### config.mk
export PLATFORM = ihp-sg13g2
export DESIGN_NAME = row_req_source
export DESIGN_NICKNAME = d
export VERILOG_FILES = /design/src/rtl/ebc_arb_pkg.sv /design/src/rtl/row_evt_counter.sv /design/src/rtl/row_req_source.sv
export SDC_FILE = /design/constraint.sdc
export NUM_CORES = 1
export LEC_CHECK = 0
export BUFFER_PORTS_ARGS = -buffer_cell sg13g2_buf_2
export CAP_MARGIN = 25
export CORE_ASPECT_RATIO = 1.1
export CORE_UTILIZATION = 45
export DETAILED_ROUTE_END_ITERATION = 16
export PLACE_DENSITY = 0.68
export REMOVE_ABC_BUFFERS = 1
export SLEW_MARGIN = 20
export SYNTH_ARGS = -nofsm -noshare
export SYNTH_HDL_FRONTEND = slang
export SYNTH_HIERARCHICAL = 1
export SYNTH_SLANG_ARGS = --single-unit
### constraint.sdc
create_clock -name clk_i -period 5.06 [get_ports clk_i]
set_clock_uncertainty 0.2 [all_clocks]
set_input_delay 0.253 -clock clk_i [delete_from_list [all_inputs] [get_ports clk_i]]
set_output_delay 0.253 -clock clk_i [all_outputs]
set_load 0.05 [all_outputs]
### src/rtl/ebc_arb_pkg.sv
// Shared constants and grant-decoding helpers for the EBC row request/grant path.
package ebc_arb_pkg;

   localparam int DEF_WIDTH   = 8;
   localparam int DEF_X_WIDTH = 3;
   localparam int DEF_CNT_W   = 2;
   localparam int DEF_DROP_W  = 16;

   // Index of the set bit in a one-hot vector (OR of indices; meaningful only when one-hot).
   function automatic logic [DEF_X_WIDTH-1:0] onehot_to_idx(input logic [DEF_WIDTH-1:0] oh);
      logic [DEF_X_WIDTH-1:0] idx;
      idx = '0;
      for (int i = 0; i < DEF_WIDTH; i++) begin
         if (oh[i]) begin
            idx = idx | DEF_X_WIDTH'(i);
         end
      end
      return idx;
   endfunction

   // True when exactly one bit is set.
   function automatic logic is_onehot(input logic [DEF_WIDTH-1:0] oh);
      logic [DEF_WIDTH-1:0] one_less;
      one_less = oh - {{(DEF_WIDTH-1){1'b0}}, 1'b1};
      return (oh != '0) && ((oh & one_less) == '0);
   endfunction

endpackage

### src/rtl/row_evt_counter.sv
// Per-row pending-event counter: saturating up on events, down on retired grants.
module row_evt_counter
   import ebc_arb_pkg::*;
#(
   parameter int CNT_W = DEF_CNT_W
) (
   input  logic             clk_i,
   input  logic             reset_i,
   input  logic             inc_i,
   input  logic             dec_i,
   output logic [CNT_W-1:0] cnt_o,
   output logic             nz_o,
   output logic             drop_o
);

   localparam logic [CNT_W-1:0] CNT_MAX = '1;
   localparam logic [CNT_W-1:0] CNT_ONE = {{(CNT_W-1){1'b0}}, 1'b1};

   logic [CNT_W-1:0] cnt_reg;
   logic [CNT_W-1:0] cnt_next;
   logic             nz_reg;

   // Next count: simultaneous inc and dec cancel, a full counter drops the new event.
   always_comb begin
      cnt_next = cnt_reg;
      drop_o   = 1'b0;
      if (inc_i && !dec_i) begin
         if (cnt_reg == CNT_MAX) begin
            drop_o = 1'b1;
         end else begin
            cnt_next = cnt_reg + CNT_ONE;
         end
      end else if (dec_i && !inc_i) begin
         if (cnt_reg != '0) begin
            cnt_next = cnt_reg - CNT_ONE;
         end
      end
   end

   // Count and its non-zero flag register together so the request tracks the count exactly.
   always_ff @(posedge clk_i) begin
      if (!reset_i) begin
         cnt_reg <= '0;
         nz_reg  <= 1'b0;
      end else begin
         cnt_reg <= cnt_next;
         nz_reg  <= (cnt_next != '0);
      end
   end

   assign cnt_o = cnt_reg;
   assign nz_o  = nz_reg;

endmodule

### src/rtl/row_req_source.sv
// Requester side of the row arbiter handshake: queues row events, retires them on legal grants,
// and reports dropped events and grant protocol violations.
module row_req_source
   import ebc_arb_pkg::*;
#(
   parameter int WIDTH   = DEF_WIDTH,
   parameter int x_width = DEF_X_WIDTH,
   parameter int CNT_W   = DEF_CNT_W,
   parameter int DROP_W  = DEF_DROP_W
) (
   input  logic              clk_i,
   input  logic              reset_i,
   input  logic              enable_i,
   input  logic [WIDTH-1:0]  evt_i,
   input  logic [WIDTH-1:0]  gnt_i,
   input  logic [x_width-1:0] xadd_i,
   output logic [WIDTH-1:0]  req_o,
   output logic              busy_o,
   output logic              overflow_o,
   output logic [DROP_W-1:0] drop_cnt_o,
   output logic              err_o
);

   localparam int DNUM_W = $clog2(WIDTH + 1);

   logic [CNT_W-1:0]   cnt_all [WIDTH];
   logic [WIDTH-1:0]   drop_vec;
   logic [x_width-1:0] gnt_idx;
   logic               gnt_onehot;
   logic               gnt_ok;
   logic               legal;
   logic               grant_err;
   logic [DNUM_W-1:0]  drop_num;
   logic [DROP_W:0]    drop_sum;
   logic [DROP_W-1:0]  drop_cnt_next;
   logic [DROP_W-1:0]  drop_cnt_reg;
   logic               overflow_reg;
   logic               err_reg;

   // Grant is legal only if one-hot, aimed at a row that is requesting, and the index agrees.
   always_comb begin
      gnt_idx    = onehot_to_idx(gnt_i);
      gnt_onehot = is_onehot(gnt_i);
      gnt_ok     = gnt_onehot && (cnt_all[gnt_idx] != '0) && (xadd_i == gnt_idx);
      legal      = enable_i && gnt_ok;
      grant_err  = enable_i && (gnt_i != '0) && !gnt_ok;
   end

   generate
      for (genvar gi = 0; gi < WIDTH; gi++) begin : g_row
         row_evt_counter #(
            .CNT_W(CNT_W)
         ) u_cnt (
            .clk_i  (clk_i),
            .reset_i(reset_i),
            .inc_i  (evt_i[gi]),
            .dec_i  (legal & gnt_i[gi]),
            .cnt_o  (cnt_all[gi]),
            .nz_o   (req_o[gi]),
            .drop_o (drop_vec[gi])
         );
      end
   endgenerate

   // Count rows dropping an event this edge and add them to the saturating total.
   always_comb begin
      drop_num = '0;
      for (int i = 0; i < WIDTH; i++) begin
         drop_num = drop_num + {{(DNUM_W-1){1'b0}}, drop_vec[i]};
      end
      drop_sum      = {1'b0, drop_cnt_reg} + {{(DROP_W+1-DNUM_W){1'b0}}, drop_num};
      drop_cnt_next = drop_sum[DROP_W] ? {DROP_W{1'b1}} : drop_sum[DROP_W-1:0];
   end

   // Status registers: sticky error, per-cycle overflow pulse, dropped-event total.
   always_ff @(posedge clk_i) begin
      if (!reset_i) begin
         err_reg      <= 1'b0;
         overflow_reg <= 1'b0;
         drop_cnt_reg <= '0;
      end else begin
         err_reg      <= err_reg | grant_err;
         overflow_reg <= (drop_vec != '0);
         drop_cnt_reg <= drop_cnt_next;
      end
   end

   assign busy_o     = |req_o;
   assign overflow_o = overflow_reg;
   assign drop_cnt_o = drop_cnt_reg;
   assign err_o      = err_reg;

endmodule

# Word level (Yosys, flattened, before mapping)
# Cells that the tools add are included.
[word_totals]
regBits = 42
latchBits = 0
mem_bits_rw = 0
romBits = 0
in_bits = 22
output_inout_bits = 27
wordCells = 184
mem_count = 0
[op_classes]
add_sub_neg = 25
n_mul = 0
div = 0
n_lt_le_gt_ge = 1
eq_ne = 9
shift = 0
n_mux = 59
bitwise_logic = 11
n_reduce_logical = 60
[ops]
columns = ["operator", "count"]
rows = [
  ["2-bit 2-to-1 mux", 36],
  ["2-bit nonzero test", 17],
  ["1-bit logical AND", 22],
  ["16-bit by 4-bit adder with 17-bit output", 1],
  ["1-bit zero test", 17],
  ["1-bit 2-to-1 mux", 17],
  ["2-bit by 1-bit adder with 2-bit output, second input constant", 8],
  ["4-bit by 1-bit adder with 4-bit output", 4],
  ["2-bit equality test, second input constant", 8],
  ["16-bit 2-to-1 mux", 1],
  ["8-bit nonzero test", 2],
  ["2-bit by 1-bit subtractor with 2-bit output, second input constant", 8],
  ["3-bit 2-to-1 mux", 4],
  ["1-bit AND", 8],
  ["8-bit AND", 1],
  ["8-bit zero test", 1],
  ["8-bit OR reduction", 1],
  ["8-bit by 1-bit subtractor with 8-bit output, second input constant", 1],
  ["2-bit binary-select mux with 3-bit select", 1],
  ["3-bit by 1-bit adder with 4-bit output", 1],
  ["4-bit >= comparator, second input constant", 1],
  ["3-bit inverter with 4-bit output", 1],
  ["2-bit by 1-bit adder with 3-bit output", 1],
  ["3-bit equality test", 1],
  ["other kinds (2)", 2],
]

# Logic depth before layout (Yosys ltp)
# Gate-level depths: netlist (run 1).
[logic_depth]
depth_word = 28
mapped_depth = 21
ltp_nobuf = 18

# Hierarchy
# The synthesis (run 1) kept the hierarchy.
[by_module_without_submodules]
columns = ["mod", "n_inst", "cells_per_inst", "area_per_inst_um2", "seq_area_each_um2"]
rows = [
  ["row_req_source", 1, 256, 3331.1, 881.8],
  ["row_evt_counter", 8, 19, 293.9, 147.0],
]

# Worst setup path before layout (run 1)
# OpenSTA, ideal clock, no wires.
[synth_timing]
path_type = "input-to-reg"
from = "input gnt_i[5]"
to = "register drop_cnt_reg[14] (netlist: drop_cnt_o[14])"
setup_ns = 0.138
arrival_ns = 3.076
required_time_ns = 4.722
slack_ns = 1.646
cell_stages = 20
n_path_buf = 3
cell_sequence = "nor4_1 > mux4_1 > nor3_1 > a21oi_1 > nor3_1 > and2_1 > buf_1 > and2_1 > nor2b_1 > and3_1 > buf_8 > and2_1 > a221oi_1 > nand4_1 > xnor2_1 > o21ai_1 > and4_2 > buf_8 > o21ai_1 > a221oi_1"
[synth_between]
elab_cells_between_ends = 58
classes_between = "add/sub: 9; eq/ne: 1; mux: 15; bitwise: 10; reduce/logical: 23"
[synth_lines]
columns = ["item", "line", "rtl"]
rows = [
  ["from (decl)", "row_req_source.sv:15", "input logic [WIDTH-1:0] gnt_i,"],
  ["3-bit 2-to-1 mux (3 in series)", "ebc_arb_pkg.sv:14", "if (oh[i]) begin"],
  ["3-bit inverter with 4-bit output (implied by the code)", "row_req_source.sv:44", "gnt_ok = gnt_onehot && (cnt_all[gnt_idx] != '0) && (xadd_i == gnt_idx);"],
  ["2-bit binary-select mux with 3-bit select", "row_req_source.sv:44", ""],
  ["2-bit 2-to-1 mux (implied by the code) (2 in series)", "row_req_source.sv:44", ""],
  ["2-bit nonzero test", "row_req_source.sv:44", ""],
  ["1-bit logical AND", "row_req_source.sv:44", ""],
  ["1-bit logical AND (*)", "row_req_source.sv:44", ""],
  ["1-bit logical AND (*)", "row_req_source.sv:45", "legal = enable_i && gnt_ok;"],
  ["(+2 left out)", "n/a", ""],
  ["1-bit logical AND (*)", "row_evt_counter.sv:27", "if (inc_i && !dec_i) begin"],
  ["1-bit 2-to-1 mux (*)", "row_evt_counter.sv:27", ""],
  ["via drop_vec[2]", "row_req_source.sv:27", "logic [WIDTH-1:0] drop_vec;"],
  ["2-bit by 1-bit adder with 3-bit output (*)", "row_req_source.sv:69", "drop_num = drop_num + {{(DNUM_W-1){1'b0}}, drop_vec[i]};"],
  ["3-bit by 1-bit adder with 4-bit output (*)", "row_req_source.sv:69", ""],
  ["4-bit by 1-bit adder with 4-bit output (*) (4 in series)", "row_req_source.sv:69", ""],
  ["16-bit by 4-bit adder with 17-bit output (*)", "row_req_source.sv:71", "drop_sum = {1'b0, drop_cnt_reg} + {{(DROP_W+1-DNUM_W){1'b0}}, drop_num};"],
  ["16-bit 2-to-1 mux (*)", "row_req_source.sv:72", "drop_cnt_next = drop_sum[DROP_W] ? {DROP_W{1'b1}} : drop_sum[DROP_W-1:0];"],
  ["to (signal assigned)", "row_req_source.sv:84", "drop_cnt_reg <= drop_cnt_next;"],
  ["to (decl)", "row_req_source.sv:36", "logic [DROP_W-1:0] drop_cnt_reg;"],
]
# Mark *: on every way through the listed nets, which the timed path passes. The rest lies on a longest branch. The select of a mux whose other input is x is not followed.
# A chain may end at the register's enable or synchronous reset.

# Final worst setup path (run 1)
[layout_timing]
from = "input gnt_i[1]"
to = "register drop_cnt_reg[12] (netlist: drop_cnt_o[12])"
[layout_between]
elab_cells_between_ends = 62
classes_between = "add/sub: 9; eq/ne: 1; mux: 19; bitwise: 10; reduce/logical: 23"
[layout_lines]
columns = ["item", "line"]
rows = [
  ["1-bit 2-to-1 mux", "ebc_arb_pkg.sv:14"],
  ["2-bit 2-to-1 mux (2 in series)", "ebc_arb_pkg.sv:14"],
  ["3-bit 2-to-1 mux (4 in series)", "ebc_arb_pkg.sv:14"],
  ["3-bit inverter with 4-bit output (implied by the code)", "row_req_source.sv:44"],
  ["2-bit binary-select mux with 3-bit select", "row_req_source.sv:44"],
  ["2-bit 2-to-1 mux (implied by the code) (2 in series)", "row_req_source.sv:44"],
  ["2-bit nonzero test", "row_req_source.sv:44"],
  ["1-bit logical AND", "row_req_source.sv:44"],
  ["(+4 left out)", "n/a"],
  ["1-bit logical AND (*)", "row_evt_counter.sv:27"],
  ["1-bit 2-to-1 mux (*)", "row_evt_counter.sv:27"],
  ["via drop_vec[2]", "row_req_source.sv:27"],
  ["2-bit by 1-bit adder with 3-bit output (*)", "row_req_source.sv:69"],
  ["3-bit by 1-bit adder with 4-bit output (*)", "row_req_source.sv:69"],
  ["4-bit by 1-bit adder with 4-bit output (*) (4 in series)", "row_req_source.sv:69"],
  ["16-bit by 4-bit adder with 17-bit output (*)", "row_req_source.sv:71"],
  ["16-bit 2-to-1 mux (*)", "row_req_source.sv:72"],
]
# Marks and branches as above.

==> flow_metrics.py, run 1 <==
metrics = {
    "power": {
        "leakage_uw": 0.378,
        "power_density_mw_per_mm2": 112,
        "clock_power_share_pct": 20.7,
        "combPwrFrac_pct": 12.6,
        "netSwitchingFraction_pct": 20.7,
        "p_int_uw": 569,
        "p_sw_uw": 148,
        "vdd_drop_max_uv": 1220,
        "p_seq_share_pct": 66.7,
    },
    "synthesis": {
        "synthSimpleGateAreaFrac_pct": 30.1,
        "synth-seq-cells": 42,
        "synth_mux_area_share_pct": 3.00,
        "yosys.area.top_type": "dfrbpq_1",
        "ys.flop_type": "dfrbpq_1",
        "netlist_instances": 408,
        "ys_seq_area_share_pct": 36.2,
        "avgSynthCellArea_sq_um": 13.9,
        "synth_top_area_share_pct": 36.2,
        "synth.area.top_cells": "dfrbpq_1, o21ai_1, a21oi_1, a221oi_1, nor2_1",
        "synthXorXnorAreaFrac_pct": 3.58,
        "synth_comb_area_leader": "simple AND/OR/NAND/NOR gates",
        "yosysWarnings": 11,
        "syn_area_sq_mm": 0.00568,
        "synth_compound_gate_area_share_pct": 18.9,
        "synth_cell_type_count": 39,
    },
    "clocking": {
        "clk_latency_ns": 0.23,
        "cts.hold.buffers_added": 0,
        "cts_inserted_buffers": 9,
        "cts_tree": "built",
        "cts_sinks": 42,
        "clock-root-buffer": "buf_4",
        "post_cts_resized": 0,
        "clkTransAtPathRegs_ns": 0.04,
        "cts_buffer_depth": 2,
        "post-cts-setup-buffers": 0,
        "htreeDepth": 3,
    },
    "floorplanning": {
        "die_area_sq_mm": 0.0217,
        "die_w_microns": 142,
        "initial_core_util_pct": 47.0,
        "rows": 30,
        "die_h_microns": 153,
        "coreArea_sq_mm": 0.0121,
        "nWellTaps": 0,
        "ios": 49,
    },
    "worst_setup_path": {
        "cp_max_fo": 8,
        "crit_required_ns": 4.96,
        "path_class": "in2reg",
        "cp_num_buf_inv": 3,
        "slowest_stage": "nor4_1",
        "crit_family": "simple AND/OR/NAND/NOR gates",
        "arrival_ns": 3.74,
        "cp_slowest_stage_delay_ns": 0.43,
        "start_kind": "input port",
        "path_cells": "buf_2 > nor4_1 > mux4_1 > nor3_1 > a21oi_1 > nor3_1 > and2_1 > and2_1 > nor2b_1 > and3_1 > buf_1 > and2_1 > a221oi_1 > nand4_1 > xnor2_1 > o21ai_1 > and4_2 > buf_1 > or2_2 > a221oi_1",
        "path_common_cell": "and2_1",
        "critPathCaptureType": "flip-flop",
    },
    "final_layout": {
        "fillCellCount": 724,
        "final_cell_area_sq_mm": 0.00640,
        "final_cell_mix": "o21ai_1, buf_2, inv_1",
        "antenna_cells": 0,
        "drive_above_1_share_pct": 14.3,
        "area_growth_pct": 12.6,
        "stdcell_count": 504,
        "fin_nets": 522,
    },
    "placed_design": {
        "place.detailed.instances": 489,
        "place_congestion": 0.522,
        "port_buffers": 48,
        "dp_hpwl_microns": 8600,
        "place_area_sq_mm": 0.00624,
    },
    "timing": {
        "drv_slew": 0,
        "drv_fanout": 0,
        "post-route-min-period_ns": 3.84,
        "worstMarginPinSlew_ns": 0.494,
        "rsz0062_at_grt": "false",
        "hold_violations": 0,
        "tns_ns": 0,
        "setup_viol": 0,
        "fin_crit_sh_pct": 75.8,
        "slew_headroom_pct": 80.3,
        "fmax_mhz": 261,
    },
    "global_routing": {
        "grt-ovfl-total": 0,
        "grt_pass1_wl_microns": 17400,
        "antenna_found_initial": 0,
        "grt_max_degree": 9,
        "grt_pass1_vias": 2910,
        "grtUsageTotal_pct": 6.93,
    },
    "worst_hold_path": {
        "hold_class": "in2reg",
    },
    "route": {
        "drt-total-wl_microns": 10700,
        "route.metal4.wl_microns": 228,
        "antenna_left": 0,
        "viasPerCell": 5.88,
        "metal2_length_microns": 6030,
        "drt_iter0_markers": 151,
        "route.detailed.drc": 0,
        "routed-via-count": 2966,
        "dr.pass1.iters": 4,
        "metal3_length_microns": 4490,
        "wire_per_inst_microns": 21.3,
    },
    "flow_run": {
        "cap_viol_max_count": 0,
    },
    "status": {
        "outcome": "completed",
    },
}
## final cells by class
type	count	area, sq um	share of cell area [%]
Tie cell	42	305	4.76
Clock buffer	9	131	2.04
Inverter	38	209	3.26
Timing Repair Buffer	58	508	7.94
Clock inverter	6	32.7	0.510
Sequential cell	42	2060	32.1
Multi-Input combinational cell	309	3160	49.3
## sequential cells by signal, summed over array words and instances (netlist names)
| signal | cells |
|---|---|
| err_o | 1 |
| g_row.u_cnt/nz_o | 8 |
| overflow_o | 1 |
| g_row.u_cnt/cnt_o | 16 |
| drop_cnt_o | 16 |
## worst register-to-register path, stage by stage, from the launching register on
cell	delay (ns)
dfrbpq_1	0.24
nor2_1	0.09
mux4_1	0.20
nor2b_1	0.07
a21oi_1	0.08
nor3_1	0.16
and2_1	0.20
and2_1	0.15
nor2b_1	0.08
and3_1	0.12
buf_1	0.13
and2_1	0.14
a221oi_1	0.19
nand4_1	0.17
xnor2_1	0.21
o21ai_1	0.22
and4_2	0.27
buf_1	0.18
or2_2	0.19
a221oi_1	0.09
## path summary, 6_finish.rpt
kind,from,endpoint,slack (ns),depth (start not counted)
worst max-delay path,gnt_i[1],drop_cnt_o[12],1.22,20
worst min-delay path,reset_i,overflow_o,0.06,2
worst max register to register,g_row[4].u_cnt/cnt_o[1],drop_cnt_o[12],1.59,19
worst min register to register,drop_cnt_o[11],drop_cnt_o[11],0.12,2
## stage by stage
stage	total power, uW	utilization (%)	hold slack (ns)	worst slack [ns]
detailed placement	574	51.6	0.116	1.06
finish	718	53.0	0.0626	1.22
global placement	572	51.6	0.116	1.20
CTS	724	53.0	0.0527	1.31
floorplan	543	-	0.116	1.71
global route	751	53.0	0.0483	0.940
## layer usage
layer / global-route usage, % / up-vias / part of all wire (%)
Metal1: - / 1601 / -
Metal2: 17.9 / 1314 / 56
Metal5: 0 / - / 0
Metal4: 0.0623 / 0 / 2.1
Metal3: 10.5 / 51 / 42
## kinds of logic (layout without fill, tap and decap cells)
group,after synthesis,in the layout
other,9,42
buffers and inverters,48,111
AND/OR/NAND/NOR,182,182
flip-flops,42,42
AO/OA/AOI/OAI,106,106
multiplexers,7,7
XOR/XNOR,14,14
## power by group through the flow
stage	Clock (uW)	Sequential [uW]	Combinational, uW
2_1_floorplan	0	495	48.1
6_report	149	479	90.3
4_1_cts	156	479	90.1
5_1_grt	170	480	100
3_3_place_gp	0	484	87.9
3_5_place_dp	0	485	89.4
## synthesized netlist by cell type (all sizes together) (10+ instances only)
library cell and number:
nor3 11, nand2 19, inv 38, xnor2 11, or2 15, a21oi 34
dfrbpq 42, nand3 10, nand2b 19, nor2 36, nor2b 12, o21ai 48
and3 12, a221oi 19, and2 24
Power figures use the tool's default switching activity.
==> run 2: changes to the inputs <==
==> constraint.sdc (replaced) <==
create_clock -name clk_i -period 3.7 [get_ports clk_i]
set_clock_uncertainty 0.2 [all_clocks]
set_input_delay 0.185 -clock clk_i [delete_from_list [all_inputs] [get_ports clk_i]]
set_output_delay 0.185 -clock clk_i [all_outputs]
set_load 0.05 [all_outputs]
==> run 2 against run 1 <==
Against the previous run: clock power grew 39%; global-route usage grew 0.27 points; register-to-register slack lost 1.2 ns; first-iteration DRC count grew 19%; critical path depth is the same; clock-buffer cell count is the same; critical path type unchanged; critical endpoint is now drop_cnt_o[13]; largest power group unchanged; highest routed layer is now Metal5.
==> flow_metrics.py, run 2 (synthesis gave the netlist of run 1 again) <==
metrics = {
    "worst_setup_path": {
        "rrSetupSlack_ns": 0.38,
        "critPathCaptureType": "flip-flop",
        "path_class": "in2reg",
        "start_kind": "input port",
        "cp_max_fo": 8,
        "crit_required_ns": 3.59,
        "r2r_cells": 18,
        "regToRegEndpoint": "drop_cnt_o[13]",
        "arrival_ns": 3.28,
        "reg2reg_from": "g_row[1].u_cnt/cnt_o[1]",
    },
    "clocking": {
        "cts_sinks": 42,
        "clkTransAtPathRegs_ns": 0.04,
        "cts_buffer_depth": 2,
        "cts_inserted_buffers": 9,
        "clock-root-buffer": "buf_4",
        "cts_tree": "built",
        "htreeDepth": 3,
        "clk_latency_ns": 0.24,
    },
    "floorplanning": {
        "die_w_microns": 142,
        "ios": 49,
        "die_h_microns": 153,
        "nWellTaps": 0,
        "initial_core_util_pct": 47.0,
        "coreArea_sq_mm": 0.0121,
        "rows": 30,
        "die_area_sq_mm": 0.0217,
    },
    "route": {
        "dr.pass1.iters": 4,
        "wire_per_inst_microns": 21.5,
        "drt_iter0_markers": 180,
        "route.detailed.drc": 0,
        "viasPerCell": 5.98,
        "routed-via-count": 3062,
        "drt-total-wl_microns": 11000,
        "antenna_left": 0,
    },
    "global_routing": {
        "busiest_layer": "Metal2",
        "grt_pass1_wl_microns": 18100,
        "global_route.usage.metal2_pct": 18.5,
        "grt_pass1_vias": 3011,
        "grt-ovfl-total": 0,
        "grt_max_degree": 9,
        "metal4_usage_pct": 0,
        "grtUsageTotal_pct": 7.20,
        "antenna_found_initial": 0,
        "metal3_usage_pct": 11.0,
    },
    "final_layout": {
        "area_growth_pct": 14.2,
        "final_cell_mix": "o21ai_1, buf_2, inv_1",
        "fillCellCount": 731,
        "regArea_sq_mm": 0.00206,
        "drive_above_1_share_pct": 14.8,
        "fin_nets": 530,
        "multi_input_area_sq_mm": 0.00318,
        "antenna_cells": 0,
        "stdcell_count": 512,
    },
    "placed_design": {
        "dp_hpwl_microns": 8830,
        "place.detailed.instances": 494,
        "place_congestion": 0.508,
        "port_buffers": 48,
    },
    "power": {
        "leakage_uw": 0.368,
        "power_density_mw_per_mm2": 152,
        "vdd_drop_max_uv": 2020,
        "total_power_uw": 988,
    },
    "timing": {
        "drv_fanout": 0,
        "fmax_mhz": 295,
        "setup_viol": 0,
        "hold_violations": 0,
        "slew_headroom_pct": 87.5,
        "rsz0062_at_grt": "false",
        "fin_crit_sh_pct": 91.6,
        "tns_ns": 0,
        "worstMarginPinSlew_ns": 0.312,
        "post-route-min-period_ns": 3.39,
        "drv_slew": 0,
    },
    "worst_hold_path": {
        "hold_end": "err_o",
        "worst_hold_path.num_cells": 4,
        "hold_class": "in2reg",
        "min_from": "enable_i",
    },
    "flow_run": {
        "cap_viol_max_count": 0,
    },
    "status": {
        "outcome": "completed",
    },
}
## run 2: changes by cell type in the layout (fill, tap and decap cells not counted), sizes merged
cell / before / now
buf: 67 / 74
dlygate4sd3: 0 / 1
## run 2: routing by layer
layer,wire length [microns],vias to the layer above
Metal5,13,-
Metal3,4700,67
Metal4,232,4
Metal1,-,1617
Metal2,6040,1374
## run 2: cell type report
type                    instances  area share [%]
clock buffers                   9            2.01
clock inverters                 6           0.503
inverters                      38            3.22
multi-input cells             309            49.0
flip-flops and latches         42            31.7
tie cells                      42            4.70
repair buffers                 66            8.86
## run 2: where the power goes
part           internal, uW  switching, uW
Clock                  94.3            113
Sequential              639           16.5
Combinational          46.9           78.5
## run 2: stage by stage
step	hold slack (ns)	area, sq um	util [%]	setup slack [ns]
6_report	0.0201	6490	53.7	0.310
5_1_grt	0.0145	6490	53.7	0.0395
4_1_cts	0.00520	6450	53.4	0.256
3_5_place_dp	0.113	6270	51.9	0.00873
3_3_place_gp	0.111	6270	51.9	0.131
2_1_floorplan	0.0715	5730	-	0.420
## run 2: how the worst max path moves through the flow
stage                      to  slack, ns     start  depth (start not counted)
5_1_grt        drop_cnt_o[13]       0.04  gnt_i[7]                         20
2_1_floorplan  drop_cnt_o[12]       0.42  gnt_i[5]                         17
4_1_cts        drop_cnt_o[13]       0.26  gnt_i[1]                         21
3_3_place_gp    drop_cnt_o[7]       0.13  gnt_i[1]                         21
6_report       drop_cnt_o[13]       0.31  gnt_i[7]                         20
3_5_place_dp   drop_cnt_o[13]      0.009  gnt_i[7]                         20
## run 2: what timing repair did
item,CTS,global route
setup buffers,0,2
resized for setup,0,4
endpoints found under the setup margin,0,10
hold buffers,1,0
endpoints found under the hold margin,1,0
## run 2: critical path, cell delays in order
cell and delay (ns):
buf_2 0.08, nor2_1 0.14, nor2b_2 0.18, mux4_1 0.24, nor2b_1 0.06, a21oi_1 0.07, nor3_1 0.16, and2_1 0.21
and2_1 0.15, nor2b_1 0.08, and3_1 0.17, and2_1 0.13, a221oi_1 0.19, nand4_1 0.17, xnor2_1 0.21, o21ai_1 0.19
and4_2 0.27, buf_1 0.15, o21ai_1 0.08, a221oi_1 0.17
==> run 3: changes to the inputs <==
==> constraint.sdc (replaced) <==
create_clock -name clk_i -period 4 [get_ports clk_i]
set_clock_uncertainty 0.2 [all_clocks]
set_input_delay 0.2 -clock clk_i [delete_from_list [all_inputs] [get_ports clk_i]]
set_output_delay 0.2 -clock clk_i [all_outputs]
set_load 0.05 [all_outputs]
==> run 3 against run 2 <==
Against the previous run: wire length shrank 2.2%; first-iteration DRC count rose by 14%; die area unchanged; global-route usage is essentially flat; cell count is 0.78% lower; sequential cell count unchanged; power shrank 8.1%; hold slack improved by 0.0091 ns; critical endpoint is now drop_cnt_o[7].
==> flow_metrics.py, run 3 (synthesis gave the netlist of run 1 again) <==
metrics = {
    "route": {
        "metal2_length_microns": 5920,
        "viasPerCell": 5.95,
        "drt-total-wl_microns": 10800,
        "metal3_length_microns": 4610,
        "antenna_left": 0,
        "dr.pass1.iters": 4,
        "wire_per_inst_microns": 21.2,
        "drt_iter0_markers": 206,
        "routed-via-count": 3023,
        "route.metal4.wl_microns": 223,
        "route.detailed.drc": 0,
    },
    "floorplanning": {
        "nWellTaps": 0,
        "die_area_sq_mm": 0.0217,
        "rows": 30,
        "die_w_microns": 142,
        "initial_core_util_pct": 47.0,
        "die_h_microns": 153,
        "coreArea_sq_mm": 0.0121,
        "ios": 49,
    },
    "global_routing": {
        "grt_pass1_vias": 3068,
        "grtUsageTotal_pct": 7.24,
        "grt_pass1_wl_microns": 18200,
        "grt-ovfl-total": 0,
        "antenna_found_initial": 0,
        "grt_max_degree": 9,
    },
    "flow_run": {
        "cap_viol_max_count": 0,
    },
    "worst_hold_path": {
        "hold_end": "err_o",
        "min_from": "enable_i",
        "hold_class": "in2reg",
        "worst_hold_path.num_cells": 4,
    },
    "power": {
        "leakage_uw": 0.372,
        "vdd_drop_max_uv": 1390,
        "netSwitchingFraction_pct": 20.5,
        "power_density_mw_per_mm2": 141,
        "p_seq_share_pct": 66.8,
        "combPwrFrac_pct": 12.6,
        "p_sw_uw": 187,
        "p_int_uw": 721,
        "clock_power_share_pct": 20.6,
    },
    "timing": {
        "rsz0062_at_grt": "false",
        "setup_ws_ns": 0.429,
        "drv_slew": 0,
        "setup_viol": 0,
        "drv_fanout": 0,
        "hold_violations": 0,
        "fmax_mhz": 280,
        "post-route-min-period_ns": 3.57,
        "worstMarginPinSlew_ns": 0.300,
        "fin_crit_sh_pct": 89.3,
        "slew_headroom_pct": 88.0,
        "tns_ns": 0,
    },
    "final_layout": {
        "fillCellCount": 734,
        "antenna_cells": 0,
        "drive_above_1_share_pct": 14.2,
        "fin_nets": 526,
        "multi_input_area_sq_mm": 0.00316,
        "final_cell_area_sq_mm": 0.00644,
        "final_cell_mix": "o21ai_1, buf_2, inv_1",
        "regArea_sq_mm": 0.00206,
        "area_growth_pct": 13.3,
    },
    "status": {
        "outcome": "completed",
    },
    "placed_design": {
        "place_congestion": 0.511,
        "dp_hpwl_microns": 8630,
        "place_area_sq_mm": 0.00626,
        "place_ws_ns": 0.225,
        "port_buffers": 48,
    },
    "worst_setup_path": {
        "rrSetupSlack_ns": 0.56,
        "crit_required_ns": 3.88,
        "slowest_stage": "and4_2",
        "r2r_cells": 19,
        "reg2reg_from": "g_row[5].u_cnt/cnt_o[1]",
        "start_kind": "input port",
        "arrival_ns": 3.45,
        "path_class": "in2reg",
        "path_cells": "buf_2 > nor2_1 > nor2b_1 > mux4_1 > nor2b_1 > a21oi_1 > nor3_1 > and2_1 > and2_1 > nor2b_1 > and3_1 > and2_1 > a221oi_1 > nand4_1 > xnor2_1 > o21ai_1 > and4_2 > buf_1 > o21ai_1 > a221oi_1",
        "cp_max_fo": 8,
        "critPathCaptureType": "flip-flop",
        "cp_slowest_stage_delay_ns": 0.28,
        "regToRegEndpoint": "drop_cnt_o[7]",
    },
    "clocking": {
        "clock-root-buffer": "buf_4",
        "post_cts_resized": 0,
        "htreeDepth": 3,
        "cts_buffer_depth": 2,
        "cts_inserted_buffers": 9,
        "cts_tree": "built",
        "cts_sinks": 42,
        "clkTransAtPathRegs_ns": 0.05,
        "clk_latency_ns": 0.23,
        "post-cts-setup-buffers": 0,
    },
}
-- run 3: cell types whose count changed in the layout (fill, tap and decap cells not counted), sizes merged --
cell / before / now
buf: 74 / 70
-- run 3: power by group through the flow --
stage	clock (uW)	sequential [uW]	combinational, uW
after CTS	195	606	114
after floorplan	0	626	60.9
after global routing	214	608	128
final	187	606	114
after detailed placement	0	614	113
after global placement	0	613	111
-- run 3: final cells by class --
class                   instances  share of cell area, %
multi-input cells             309                   49.1
flip-flops and latches         42                   32.0
repair buffers                 62                   8.48
tie cells                      42                   4.73
inverters                      38                   3.24
clock buffers                   9                   2.03
clock inverters                 6                  0.507
-- run 3: repair_timing --
action | 4_1_cts | 5_1_grt
setup endpoints to repair | 0 | 0
hold endpoints to repair | 1 | 0
hold buffers | 1 | 0
-- run 3: how the worst max path moves through the flow --
stage | startpoint | end | slack (ns) | cells past startpoint
6_report | gnt_i[7] | drop_cnt_o[7] | 0.43 | 20
5_1_grt | gnt_i[7] | drop_cnt_o[12] | 0.009 | 20
4_1_cts | gnt_i[7] | drop_cnt_o[7] | 0.47 | 20
3_5_place_dp | gnt_i[7] | drop_cnt_o[7] | 0.23 | 20
3_3_place_gp | gnt_i[7] | drop_cnt_o[7] | 0.35 | 20
2_1_floorplan | gnt_i[5] | drop_cnt_o[12] | 0.70 | 17
-- run 3: worst max-delay path, delay by kind of cell --
family	cells	cell delay (ns)
and+or+nand+nor	11	1.76
xor gates and xnor gates	1	0.21
muxes	1	0.27
AOI/OAI and AO/OA	5	0.75
buffers and inverters	2	0.25
-- run 3: per-layer routing --
| layer | vias to the layer above | share of wire (%) | global-route usage (%) |
|---|---|---|---|
| Metal3 | 60 | 43 | 11.0 |
| Metal5 | - | 0 | 0 |
| Metal1 | 1610 | - | - |
| Metal4 | 0 | 2.1 | 0 |
| Metal2 | 1353 | 55 | 18.7 |
-- run 3: stage by stage --
stage	instances	total power [uW]	util (%)	hold slack (ns)
after detailed placement	492	726	51.8	0.121
after global placement	492	724	51.8	0.114
after floorplan	431	687	-	0.0865
after CTS	508	915	53.3	0.0168
final	508	908	53.3	0.0292
after global routing	508	950	53.3	0.0283
